===== src/rtl/wimax_pkg.sv =====
// Shared constants and enums for the 802.16 interleaver ping-pong buffer.
// QPSK block: Ncbps = 192 bits, d = 16 columns, 12 rows.
package wimax_pkg;

    localparam int BLOCK_BITS = 192;
    localparam int D          = 16;
    localparam int ROWS       = BLOCK_BITS / D;
    localparam int ADDR_W     = 8;

    typedef enum logic {
        BANK_A = 1'b0,
        BANK_B = 1'b1
    } bank_t;

    typedef enum logic {
        RD_IDLE = 1'b0,
        RD_RUN  = 1'b1
    } rd_state_t;

    function automatic bank_t other_bank(input bank_t b);
        return (b == BANK_A) ? BANK_B : BANK_A;
    endfunction

endpackage


===== src/rtl/interleave_addr_gen.sv =====
// Divider-free row/column address walker: addr = D*row + col,
// stepping down a column before moving to the next one.
module interleave_addr_gen #(
    parameter int ROWS   = 12,
    parameter int D      = 16,
    parameter int ADDR_W = 8
) (
    input  logic              clk,
    input  logic              resetN,
    input  logic              clear_i,
    input  logic              step_i,
    output logic [ADDR_W-1:0] addr_o,
    output logic              last_o
);

    localparam int RW = (ROWS > 1) ? $clog2(ROWS) : 1;
    localparam int CW = (D > 1) ? $clog2(D) : 1;

    localparam logic [RW-1:0]     ROW_MAX = RW'(ROWS - 1);
    localparam logic [CW-1:0]     COL_MAX = CW'(D - 1);
    localparam logic [ADDR_W-1:0] STRIDE  = ADDR_W'(D);

    logic [RW-1:0]     row_q, row_d;
    logic [CW-1:0]     col_q, col_d;
    logic [ADDR_W-1:0] addr_q, addr_d;

    always_comb begin
        row_d  = row_q;
        col_d  = col_q;
        addr_d = addr_q;
        if (clear_i) begin
            row_d  = '0;
            col_d  = '0;
            addr_d = '0;
        end else if (step_i) begin
            if (row_q == ROW_MAX) begin
                // Column finished: restart at the top of the next column.
                row_d  = '0;
                col_d  = (col_q == COL_MAX) ? '0 : col_q + CW'(1);
                addr_d = ADDR_W'(col_d);
            end else begin
                row_d  = row_q + RW'(1);
                addr_d = addr_q + STRIDE;
            end
        end
    end

    always_ff @(posedge clk or negedge resetN) begin
        if (!resetN) begin
            row_q  <= '0;
            col_q  <= '0;
            addr_q <= '0;
        end else begin
            row_q  <= row_d;
            col_q  <= col_d;
            addr_q <= addr_d;
        end
    end

    assign addr_o = addr_q;
    assign last_o = (row_q == ROW_MAX) && (col_q == COL_MAX);

endmodule


===== src/rtl/interleaver_pp_sequencer.sv =====
// Ping-pong bank controller: natural-order writes, interleaved-order reads,
// each side with its own valid/ready handshake and bank pointer.
module interleaver_pp_sequencer #(
    parameter int BLOCK_BITS = 192,
    parameter int D          = 16,
    parameter int ADDR_W     = 8
) (
    input  logic              clk,
    input  logic              resetN,
    input  logic              in_valid,
    output logic              in_ready,
    output logic [ADDR_W-1:0] wraddress,
    output logic              wren_A,
    output logic              wren_B,
    output logic [ADDR_W-1:0] rdaddress,
    output logic              rden_A,
    output logic              rden_B,
    output logic              q_sel,
    output logic              out_valid,
    input  logic              out_ready,
    output logic              block_done
);

    import wimax_pkg::*;

    localparam int ROWS = BLOCK_BITS / D;
    localparam logic [ADDR_W-1:0] LAST_ADDR = ADDR_W'(BLOCK_BITS - 1);

    bank_t             wr_bank_q, wr_bank_d;
    bank_t             rd_bank_q, rd_bank_d;
    rd_state_t         rd_state_q, rd_state_d;
    logic [1:0]        full_q, full_d;
    logic [ADDR_W-1:0] wr_cnt_q, wr_cnt_d;
    logic              out_valid_q, out_valid_d;
    logic              q_sel_q, q_sel_d;
    logic              last_q, last_d;

    logic              wr_fire;
    logic              wr_last;
    logic              rd_issue;
    logic              rd_last;
    logic              ag_last;
    logic [ADDR_W-1:0] ag_addr;

    // Write side
    assign in_ready  = !full_q[wr_bank_q];
    assign wr_fire   = in_valid && in_ready;
    assign wr_last   = wr_fire && (wr_cnt_q == LAST_ADDR);
    assign wraddress = wr_cnt_q;
    assign wren_A    = wr_fire && (wr_bank_q == BANK_A);
    assign wren_B    = wr_fire && (wr_bank_q == BANK_B);

    always_comb begin
        wr_cnt_d  = wr_cnt_q;
        wr_bank_d = wr_bank_q;
        if (wr_last) begin
            wr_cnt_d  = '0;
            wr_bank_d = other_bank(wr_bank_q);
        end else if (wr_fire) begin
            wr_cnt_d = wr_cnt_q + ADDR_W'(1);
        end
    end

    // Read side: a freshly filled bank is read in the same cycle it shows full.
    always_comb begin
        rd_state_d = rd_state_q;
        rd_issue   = 1'b0;
        unique case (rd_state_q)
            RD_IDLE: begin
                if (full_q[rd_bank_q]) begin
                    rd_state_d = RD_RUN;
                    rd_issue   = !out_valid_q || out_ready;
                end
            end
            RD_RUN: begin
                rd_issue = !out_valid_q || out_ready;
            end
            default: rd_state_d = RD_IDLE;
        endcase
        rd_last = rd_issue && ag_last;
        if (rd_last) begin
            rd_state_d = RD_IDLE;
        end
    end

    always_comb begin
        rd_bank_d   = rd_last ? other_bank(rd_bank_q) : rd_bank_q;
        out_valid_d = rd_issue ? 1'b1 : (out_ready ? 1'b0 : out_valid_q);
        q_sel_d     = rd_issue ? (rd_bank_q == BANK_B) : q_sel_q;
        last_d      = rd_issue ? ag_last : last_q;
    end

    // Set and clear always target different banks, so both may apply.
    always_comb begin
        full_d = full_q;
        if (wr_last) begin
            full_d[wr_bank_q] = 1'b1;
        end
        if (rd_last) begin
            full_d[rd_bank_q] = 1'b0;
        end
    end

    interleave_addr_gen #(
        .ROWS   (ROWS),
        .D      (D),
        .ADDR_W (ADDR_W)
    ) u_addr_gen (
        .clk     (clk),
        .resetN  (resetN),
        .clear_i (rd_last),
        .step_i  (rd_issue),
        .addr_o  (ag_addr),
        .last_o  (ag_last)
    );

    assign rdaddress  = ag_addr;
    assign rden_A     = rd_issue && (rd_bank_q == BANK_A);
    assign rden_B     = rd_issue && (rd_bank_q == BANK_B);
    assign q_sel      = q_sel_q;
    assign out_valid  = out_valid_q;
    assign block_done = out_valid_q && out_ready && last_q;

    always_ff @(posedge clk or negedge resetN) begin
        if (!resetN) begin
            wr_bank_q   <= BANK_A;
            rd_bank_q   <= BANK_A;
            rd_state_q  <= RD_IDLE;
            full_q      <= '0;
            wr_cnt_q    <= '0;
            out_valid_q <= 1'b0;
            q_sel_q     <= 1'b0;
            last_q      <= 1'b0;
        end else begin
            wr_bank_q   <= wr_bank_d;
            rd_bank_q   <= rd_bank_d;
            rd_state_q  <= rd_state_d;
            full_q      <= full_d;
            wr_cnt_q    <= wr_cnt_d;
            out_valid_q <= out_valid_d;
            q_sel_q     <= q_sel_d;
            last_q      <= last_d;
        end
    end

endmodule

===== config.mk =====
export PLATFORM = ihp-sg13g2
export DESIGN_NAME = interleaver_pp_sequencer
export DESIGN_NICKNAME = d
export VERILOG_FILES = /design/src/rtl/wimax_pkg.sv /design/src/rtl/interleave_addr_gen.sv /design/src/rtl/interleaver_pp_sequencer.sv
export SDC_FILE = /design/constraint.sdc
export NUM_CORES = 1
export LEC_CHECK = 0
export ABC_CLOCK_PERIOD_IN_PS = 2000
export BUFFER_PORTS_ARGS = -buffer_cell sg13g2_buf_4
export CAP_MARGIN = 20
export CORE_MARGIN = 25
export CORE_UTILIZATION = 55
export CTS_BUF_LIST = sg13g2_buf_4
export DETAILED_ROUTE_END_ITERATION = 7
export PLACE_DENSITY = 0.9
export REMOVE_ABC_BUFFERS = 1
export SLEW_MARGIN = 0
export SYNTH_ARGS = -nofsm -noshare
export SYNTH_HDL_FRONTEND = slang
export SYNTH_SLANG_ARGS = --single-unit

===== constraint.sdc =====
create_clock -name clk -period 2 [get_ports clk]
set_clock_uncertainty 0.1 [all_clocks]
set_input_delay 0.1 -clock clk [delete_from_list [all_inputs] [get_ports clk]]
set_output_delay 0.1 -clock clk [all_outputs]
set_load 0.03 [all_outputs]

Word-level counts from Yosys, hierarchy flattened
Cells that the tools add are included.
{"block": "classes", "bitwise_logic": 6, "mux": 31, "n_reduce_logical": 20, "eq_ne": 3, "n_lt_le_gt_ge": 4, "add_sub_neg": 4}
{"operator": "$mux 8", "count": 5}
{"operator": "$mux 4", "count": 7}
{"operator": "$mux 1", "count": 14}
{"operator": "$logic_and 1x1->1", "count": 12}
{"operator": "$add 4x1->4 const B", "count": 2}
{"operator": "$add 8x1->8 const B", "count": 1}
{"operator": "$add 8x5->8 const B", "count": 1}
{"operator": "$eq 4x4->1 const B", "count": 2}
{"operator": "$eq 8x8->1 const B", "count": 1}
{"operator": "$reduce_bool 2->1", "count": 4}
{"operator": "$lt 1x2->1 const B", "count": 2}
{"operator": "$mux 2", "count": 2}
{"operator": "$not 1->1", "count": 3}
{"operator": "$and 2x2->2", "count": 1}
{"operator": "$demux 1 s1", "count": 2}
{"operator": "$ge 1x1->1 const B", "count": 2}
{"operator": "$logic_not 1->1", "count": 2}
{"operator": "$not 2->2", "count": 1}
{"operator": "$or 2x2->2", "count": 1}
{"operator": "$pmux 1 s2", "count": 1}
{"operator": "$reduce_and 2->1", "count": 1}
{"operator": "$logic_or 1x1->1", "count": 1}
{"block": "totals", "word_cells": 79, "output_inout_bits": 24, "regBits": 32, "inputBits": 4}

Logic depth before layout (Yosys ltp)
Gate-level depths: netlist of the first run.
{"block": "depth", "word_depth": 8, "mapped_depth": 5}

Hierarchy
A second synthesis of the first run with hierarchy kept.
{"block": "hier_totals", "cells_unflattened": 147, "hier_area_um2": 2785.1}
{"mod": "interleave_addr_gen", "area_per_inst_um2": 1456.9, "cells_each": 82, "instances": 1}
{"mod": "interleaver_pp_sequencer", "area_per_inst_um2": 1328.1, "cells_each": 65, "instances": 1}

Least setup slack after synthesis of the first run
No wires, ideal clock.
{"block": "synth_path", "path_kind": "flip-flop to flip-flop", "start": "register rd_bank_q", "end": "register q_sel_q, in the netlist q_sel", "setup_ns": 0.120, "setup_slack_ns": 0.863, "arrival_time_ns": 0.917, "stages_incl_launch_ff": 6, "synth_period_minus_slack_ns": 1.137, "cell_sequence": "dfrbpq_1 mux2_1 o21ai_1 buf_2 nor2_1 a21o_1"}
{"block": "synth_via", "elab_chain_cells": 4}
{"element": "start: declaration", "line_no": "interleaver_pp_sequencer.sv:30", "text": "bank_t rd_bank_q, rd_bank_d;"}
{"element": "start signal: assignment", "line_no": "interleaver_pp_sequencer.sv:136", "text": "rd_bank_q <= rd_bank_d;"}
{"element": "$mux 1 (not written as such) (2 in series)", "line_no": "interleaver_pp_sequencer.sv:70", "text": "if (full_q[rd_bank_q]) begin"}
{"element": "$mux 1", "line_no": "interleaver_pp_sequencer.sv:70"}
{"element": "$pmux 1 s2", "line_no": "interleaver_pp_sequencer.sv:68", "text": "unique case (rd_state_q)"}
{"element": "end signal: assignment", "line_no": "interleaver_pp_sequencer.sv:141", "text": "q_sel_q <= q_sel_d;"}
{"element": "end: declaration", "line_no": "interleaver_pp_sequencer.sv:35", "text": "logic q_sel_q, q_sel_d;"}
Several ways; a longest one is shown, not always the timed one. The select of a mux whose other input is x is not followed.
A chain may end at the register's enable or synchronous reset.

Worst setup path in the final report of the first run
{"block": "layout_path", "start": "register rd_bank_q", "end": "register u_addr_gen.row_q[3]"}
{"block": "layout_via", "elab_chain_cells": 6, "elab_cells_between_ends": 7, "classes_between": "mux: 5; reduce/logical: 2"}
{"element": "$mux 1 (not written as such) * (2 in series)", "line_no": "interleaver_pp_sequencer.sv:70"}
{"element": "$mux 1 *", "line_no": "interleaver_pp_sequencer.sv:70"}
{"element": "$pmux 1 s2 *", "line_no": "interleaver_pp_sequencer.sv:68"}
{"element": "$logic_and 1x1->1", "line_no": "interleaver_pp_sequencer.sv:80", "text": "rd_last = rd_issue && ag_last;"}
{"element": "$mux 4 or $reduce_bool 2->1 (tied branches)"}
{"element": "end signal: assignment", "line_no": "interleave_addr_gen.sv:54", "text": "row_q <= row_d;"}
{"element": "end: declaration", "line_no": "interleave_addr_gen.sv:23", "text": "logic [RW-1:0] row_q, row_d;"}
Mark *: on every way between the ends. The rest lies on a longest branch, timed or not. The select of a mux whose other input is x is not followed.

==> impl_metrics.py, run 1 <==
metrics = {
    "status": {
        "outcome": "finished, final reports clean",
    },
    "route": {
        "vias": 1092,
        "route.detailed.drc": 0,
        "ant_nets": 0,
        "vias_per_cell": 6.312,
        "wl_um": 4481,
        "wl_per_cell_um": 25.90,
        "drtIter0Drc": 97,
        "drt_pass1_iterations": 4,
    },
    "pwr": {
        "p_per_area_nw_per_um2": 557.5,
        "p_leak_nw": 115.6,
        "pwr-share-clk_pct": 16.6,
        "p_switching_mw": 0.4107,
        "p_int_mw": 1.386,
        "switching_share_pct": 22.86,
        "ir_drop_v": 0.003620,
        "power_frac_comb_pct": 20.3,
        "finalPower_mw": 1.796,
        "p_seq_share_pct": 63.1,
    },
    "job": {
        "maxCapViolations": 0,
    },
    "floorplanning": {
        "die_x_um": 119.5,
        "io_pins": 28,
        "die_h_um": 119.5,
        "initial_core_util_pct": 56.92,
        "nWellTaps": 0,
        "fp-row-count": 18,
        "die_area_um2": 14290,
        "core_region_area_um2": 4670,
    },
    "clocking": {
        "tritoncts": "done",
        "cts-resized-gates": 0,
        "clock_latency_ns": 0.22,
        "cts_setup_buffers": 0,
        "htreeDepth": 3,
        "cts-hold-fix-buffers": 1,
        "cts.sinks": 32,
        "path_clk_slew_ns": 0.04,
        "cts_inserted_buffers": 9,
        "cts_max_path_buffers": 2,
        "root_buffer": "buf_4",
    },
    "global_routing": {
        "grt_overflow": 0,
        "gr-usage-all-layers_pct": 4.749,
        "grt_pass1_vias": 1083,
        "grt_start_max_net_pins": 9,
        "grt_pass1_wl_um": 7171,
        "grt_antenna_before_repair": 0,
    },
    "timing": {
        "max_freq_mhz": 684.8,
        "rsz0062_at_grt": "false",
        "finalSetupViolations": 0,
        "min_period_over_period_pct": 73.01,
        "slew_viol_final": 0,
        "setup-tns-final_ns": 0,
        "worst_pin_slew_ns": 0.4531,
        "hold_ws_ns": 0.02933,
        "setup_ws_ns": 0.5398,
        "timing_hold_violations_final": 0,
        "slew_headroom_pct": 81.93,
        "fin_crit_ns": 1.460,
        "drv_fanout": 0,
    },
    "place": {
        "dp_hpwl_um": 3466,
        "place.port_buffers": 27,
        "post-place-ws_ns": 0.5806,
        "globalplace.congestion": 0.4919,
        "dp_cells": 163,
        "dpl_cell_area_um2": 3075,
    },
    "yosys": {
        "avgSynthCellArea_um2": 20.14,
        "ys_seq_area_share_pct": 58.98,
        "syn-cell-area_um2": 2658,
        "ys_ff_latch": 32,
        "synthCells": 132,
        "yosys_warnings": 1,
        "synth.distinct_cells": 27,
    },
    "layout": {
        "fillerInstances": 200,
        "final_common_cell": "buf_4",
        "drive_gt1_share_pct": 23.12,
        "area_delta_synth_final_pct": 21.23,
        "multi_input_area_um2": 999.7,
        "num_antenna_cells": 0,
        "final_cell_mix": "36 x buf_4, 32 x dfrbpq_1, 12 x inv_1, 12 x xnor2_1",
        "nets": 179,
        "utilization_pct": 69.00,
        "final_cell_area_um2": 3222,
        "regArea_um2": 1568,
        "instances_no_fill": 173,
    },
    "setup_path": {
        "critPathMaxFanout": 7,
        "slowest_stage": "dfrbpq_1",
        "max_stage_delay_ns": 0.22,
        "critPathKind": "reg2reg",
        "rrSetupSlack_ns": 0.54,
        "crit_path_end_kind": "register",
        "start_kind": "register",
        "path_cells": "mux2_1 -> o21ai_1 -> buf_1 -> buf_1 -> nor2_1 -> mux2_1",
        "reg2regPathDepth": 6,
        "worstPathArrival_ns": 1.46,
        "cp.required_ns": 2.00,
    },
    "worst_hold_path": {
        "hp-class": "in2reg",
        "hold_depth": 3,
    },
}
-- cell type report --
type,instances,area share [%]
Sequential cell,32,48.65
Multi-Input combinational cell,85,31.02
Timing Repair Buffer,35,14.25
Inverter,12,2.027
Clock buffer,9,4.054
-- worst max-delay path, delay by kind of cell, from the launching register on --
| kind | cells | cell delay [ns] |
|---|---|---|
| AO/OA/AOI/OAI | 1 | 0.20 |
| flip-flops | 1 | 0.22 |
| buffers and inverters | 2 | 0.40 |
| AND/OR/NAND/NOR | 1 | 0.10 |
| multiplexers | 2 | 0.33 |
-- synthesized netlist by cell type --
cell      instances  area share (%)
mux2_1            8             5.5
nand2b_1          1            0.34
nor4_2            1            0.82
and2_1            1            0.34
nor2b_1           3             1.0
and4_1            1            0.55
o21ai_1           2            0.68
nor3_2            1            0.61
nor2_1            9             2.5
a22oi_1           1            0.41
nand3_1           9             3.1
a21o_1            5             2.4
or4_1             3             1.6
buf_2             2            0.68
buf_1             1            0.27
and3_1            2            0.96
nor4_1            1            0.41
nor3_1            6             2.0
nand4_1           3             1.2
nand2_1           8             2.2
inv_1            12             2.5
xor2_1            5             2.7
nor2_2            1            0.41
mux2_2            1            0.75
dfrbpq_1         32              59
a221oi_1          1            0.55
xnor2_1          12             6.6
-- power by group through the flow --
stage / logic (mW) / clock network, mW / registers (mW)
global placement: 0.354 / 0 / 1.13
finish: 0.365 / 0.298 / 1.13
floorplan: 0.166 / 0 / 1.18
CTS: 0.372 / 0.308 / 1.14
detailed placement: 0.368 / 0 / 1.14
global route: 0.396 / 0.336 / 1.15
-- path summary, 6_finish.rpt --
check	from	endpoint
worst min register to register	u_addr_gen.row_q[1]$_DFFE_PN0P_	u_addr_gen.row_q[1]$_DFFE_PN0P_
worst min-delay path	out_ready	out_valid$_DFFE_PN0P_
min in group asynchronous	resetN	out_valid$_DFFE_PN0P_
worst max register to register	rd_bank_q$_DFFE_PN0P_	u_addr_gen.row_q[3]$_DFFE_PN0P_
worst max-delay path	rd_bank_q$_DFFE_PN0P_	u_addr_gen.row_q[3]$_DFFE_PN0P_
max in group asynchronous	resetN	u_addr_gen.row_q[3]$_DFFE_PN0P_
-- logic make-up (layout without fill, tap and decap cells) --
logic type                after synthesis  in the layout  share of synthesized area [%]
buffers and inverters                  15             56                          3.413
xor gates and xnor gates               17             17                          9.283
AOI/OAI and AO/OA                       9              9                          4.026
muxes                                   9              9                          6.212
and+or+nand+nor                        50             50                          18.09
DFF                                    32             32                          58.98
-- per-layer routing --
| metal | track usage [%] | up-vias | wire, um |
|---|---|---|---|
| Metal4 | 0.06669 | 8 | 139 |
| Metal2 | 13.27 | 484 | 2564 |
| Metal5 | 0 | - | 18 |
| Metal1 | - | 560 | - |
| Metal3 | 6.510 | 40 | 1759 |
-- state kept, by name (all words and copies together), names as in the netlist --
name               flops
u_addr_gen.row_q       4
last_q                 1
wraddress              8
full_q                 2
rd_state_q             1
wr_bank_q              1
u_addr_gen.addr_o      8
rd_bank_q              1
out_valid              1
q_sel                  1
u_addr_gen.col_q       4
Power figures use the tool's default switching activity.
==> run 2, diff against run 1 <==
ABC_AREA = 1   (was not set)
ABC_CLOCK_PERIOD_IN_PS = 1500   (was 2000)
clock period = 1.5 ns   (was 2 ns; I/O delays follow)
==> impl_metrics.py, run 2 <==
metrics = {
    "route": {
        "drtIter0Drc": 110,
        "ant_nets": 0,
        "drt_pass1_iterations": 4,
        "vias_per_cell": 5.730,
        "wl_per_cell_um": 24.34,
        "metal4WireLength_um": 213,
        "route.detailed.drc": 0,
        "vias": 1123,
        "wl_um": 4770,
        "wl_metal2_um": 2690,
        "wl_metal3_um": 1867,
    },
    "place": {
        "post-place-ws_ns": 0.2011,
        "globalplace.congestion": 0.4938,
        "dpl_cell_area_um2": 3041,
        "place.port_buffers": 27,
        "dp_hpwl_um": 3860,
        "dp_cells": 184,
    },
    "setup_path": {
        "crit_path_end_kind": "register",
        "r2r-end": "u_addr_gen.col_q[1]$_DFFE_PN0P_",
        "cp.buffers_inverters": 1,
        "rrSetupSlack_ns": 0.18,
        "critPathLaunch": "u_addr_gen.row_q[0]$_DFFE_PN0P_",
        "cp.required_ns": 1.47,
        "path_depth": 7,
        "reg2regPathDepth": 7,
        "r2r_start": "u_addr_gen.row_q[0]$_DFFE_PN0P_",
        "max_stage_delay_ns": 0.23,
        "slowest_stage": "dfrbpq_1",
        "start_kind": "register",
        "cpMostUsedCell": "nor2_2",
        "worstPathArrival_ns": 1.29,
        "path_cells": "nand2_2 -> nor2_2 -> nand2b_1 -> nor2_2 -> buf_1 -> nand3_1 -> o21ai_1",
        "endpoint": "u_addr_gen.col_q[1]$_DFFE_PN0P_",
        "critPathMaxFanout": 8,
        "critPathKind": "reg2reg",
        "cpLargestDelayFamily": "simple AND/OR/NAND/NOR gates",
    },
    "floorplanning": {
        "die_area_um2": 14150,
        "core_region_area_um2": 4380,
        "fp-row-count": 17,
        "die_h_um": 118.9,
        "nWellTaps": 0,
        "die_x_um": 118.9,
        "io_pins": 28,
        "initial_core_util_pct": 59.69,
    },
    "yosys": {
        "ys_ff_latch": 32,
        "synth.area.top_cells": "dfrbpq_1 60%, nand2_1 5.0%, nor2_1 4.4%, xnor2_1 4.4%, inv_1 4.4%",
        "synth_comb_area_leader": "simple AND/OR/NAND/NOR gates",
        "avgSynthCellArea_um2": 17.31,
        "yosys_warnings": 1,
        "synth.area.mux_share_pct": 0.6940,
        "synthSimpleGateAreaFrac_pct": 20.06,
        "syn-cell-area_um2": 2615,
        "synthCells": 151,
        "synth_xor_area_share_pct": 5.552,
        "synth_flop_cell": "dfrbpq_1",
        "synth_area_leader_cell": "dfrbpq_1",
        "netlist_top_cells_count": "32 x dfrbpq_1, 21 x inv_1, 18 x nand2_1",
        "ys_seq_area_share_pct": 59.96,
        "synth.distinct_cells": 23,
        "synth_top_area_share_pct": 59.96,
        "synth_compound_area_share_pct": 7.493,
        "yosysMostFrequentCell": "dfrbpq_1",
    },
    "layout": {
        "area_delta_synth_final_pct": 23.18,
        "drive_gt1_share_pct": 23.98,
        "utilization_pct": 73.53,
        "final_cell_mix": "37 x buf_4, 32 x dfrbpq_1, 21 x inv_1",
        "num_antenna_cells": 0,
        "fillerInstances": 189,
        "final_common_cell": "buf_4",
        "instances_no_fill": 196,
        "nets": 202,
        "final_cell_area_um2": 3221,
    },
    "global_routing": {
        "grt_pass1_vias": 1163,
        "gr-usage-all-layers_pct": 4.977,
        "grt_antenna_before_repair": 0,
        "grt_start_max_net_pins": 9,
        "grt_overflow": 0,
        "grt_pass1_wl_um": 7588,
    },
    "clocking": {
        "path_clk_slew_ns": 0.04,
        "clock_latency_ns": 0.21,
        "cts_max_path_buffers": 2,
        "cts.sinks": 32,
        "root_buffer": "buf_4",
        "cts_inserted_buffers": 9,
        "tritoncts": "done",
        "htreeDepth": 3,
        "cts-resized-gates": 0,
    },
    "pwr": {
        "p_leak_nw": 96.17,
        "ir_drop_v": 0.004125,
        "p_per_area_nw_per_um2": 899.2,
    },
    "timing": {
        "setup_ws_ns": 0.1779,
        "setup-tns-final_ns": 0,
        "finalSetupViolations": 0,
        "max_freq_mhz": 756.4,
        "fin_crit_ns": 1.322,
        "worst_pin_slew_ns": 0.2266,
        "timing_hold_violations_final": 0,
        "drv_fanout": 0,
        "min_period_over_period_pct": 88.14,
        "slew_viol_final": 0,
        "rsz0062_at_grt": "false",
        "slew_headroom_pct": 90.96,
    },
    "job": {
        "maxCapViolations": 0,
    },
    "status": {
        "outcome": "finished, final reports clean",
    },
    "worst_hold_path": {
        "hp-class": "reg2reg",
    },
}
-- run 2: changes by cell type after synthesis, sizes merged, moves of 5 or more --
cell / change
nand2: +15
inv: +12
o21ai: +10
mux2: -8
nor2: +8
a21oi: +7
nor3: -5
-- run 2: per-stage QoR --
stage	power [mW]	hold slack (ns)
floorplan	2.145	0.07201
global placement	2.447	0.1795
detailed placement	2.505	0.1908
CTS	2.920	0.0008329
global route	3.047	0.2255
finish	2.896	0.2054
-- run 2: layout make-up --
cell class / count / area [um^2] / area share, %
clock buffers: 9 / 130.6 / 4.056
inverters: 24 / 139.7 / 4.338
repair buffers: 37 / 499.0 / 15.49
flip-flops and latches: 32 / 1568 / 48.68
multi-input cells: 94 / 883.6 / 27.44
-- run 2: what timing repair did --
item                                   4_1_cts  5_1_grt
hold buffers                                 2        1
setup buffers                                0        0
endpoints found under the hold margin        6        1
-- run 2: cell families (layout without fill, tap and decap cells) --
group,after synthesis,in the layout
AO/OA/AOI/OAI,21,21
XOR/XNOR,10,10
buffers and inverters,25,70
flip-flops,32,32
multiplexers,1,1
AND/OR/NAND/NOR,62,62
-- run 2: worst min path at each step --
stage                               startpoint  depth (start not counted)  slack, ns                         endpoint
2_1_floorplan                           resetN                          0       0.07              full_q[0]$_DFF_PN0_
3_3_place_gp   u_addr_gen.row_q[1]$_DFFE_PN0P_                          2       0.18  u_addr_gen.row_q[1]$_DFFE_PN0P_
3_5_place_dp                            resetN                          1       0.19         wraddress[5]$_DFFE_PN0P_
4_1_cts                              out_ready                          3     0.0008            out_valid$_DFFE_PN0P_
5_1_grt               wraddress[5]$_DFFE_PN0P_                          1       0.23         wraddress[5]$_DFFE_PN0P_
6_report              wraddress[2]$_DFFE_PN0P_                          1       0.21         wraddress[2]$_DFFE_PN0P_
-- run 2: power breakdown --
part	total [mW]	switching [mW]	internal [mW]
registers	1.68	0.139	1.54
clock network	0.402	0.184	0.219
logic	0.813	0.465	0.348
total	2.90	0.787	2.11
-- run 2: layer usage --
layer / vias up / GRT usage, % / part of all wire (%)
Metal1: 595 / - / -
Metal2: 493 / 13.79 / 56
Metal3: 35 / 6.707 / 39
Metal4: 0 / 0.2991 / 4.5
Metal5: - / 0 / 0
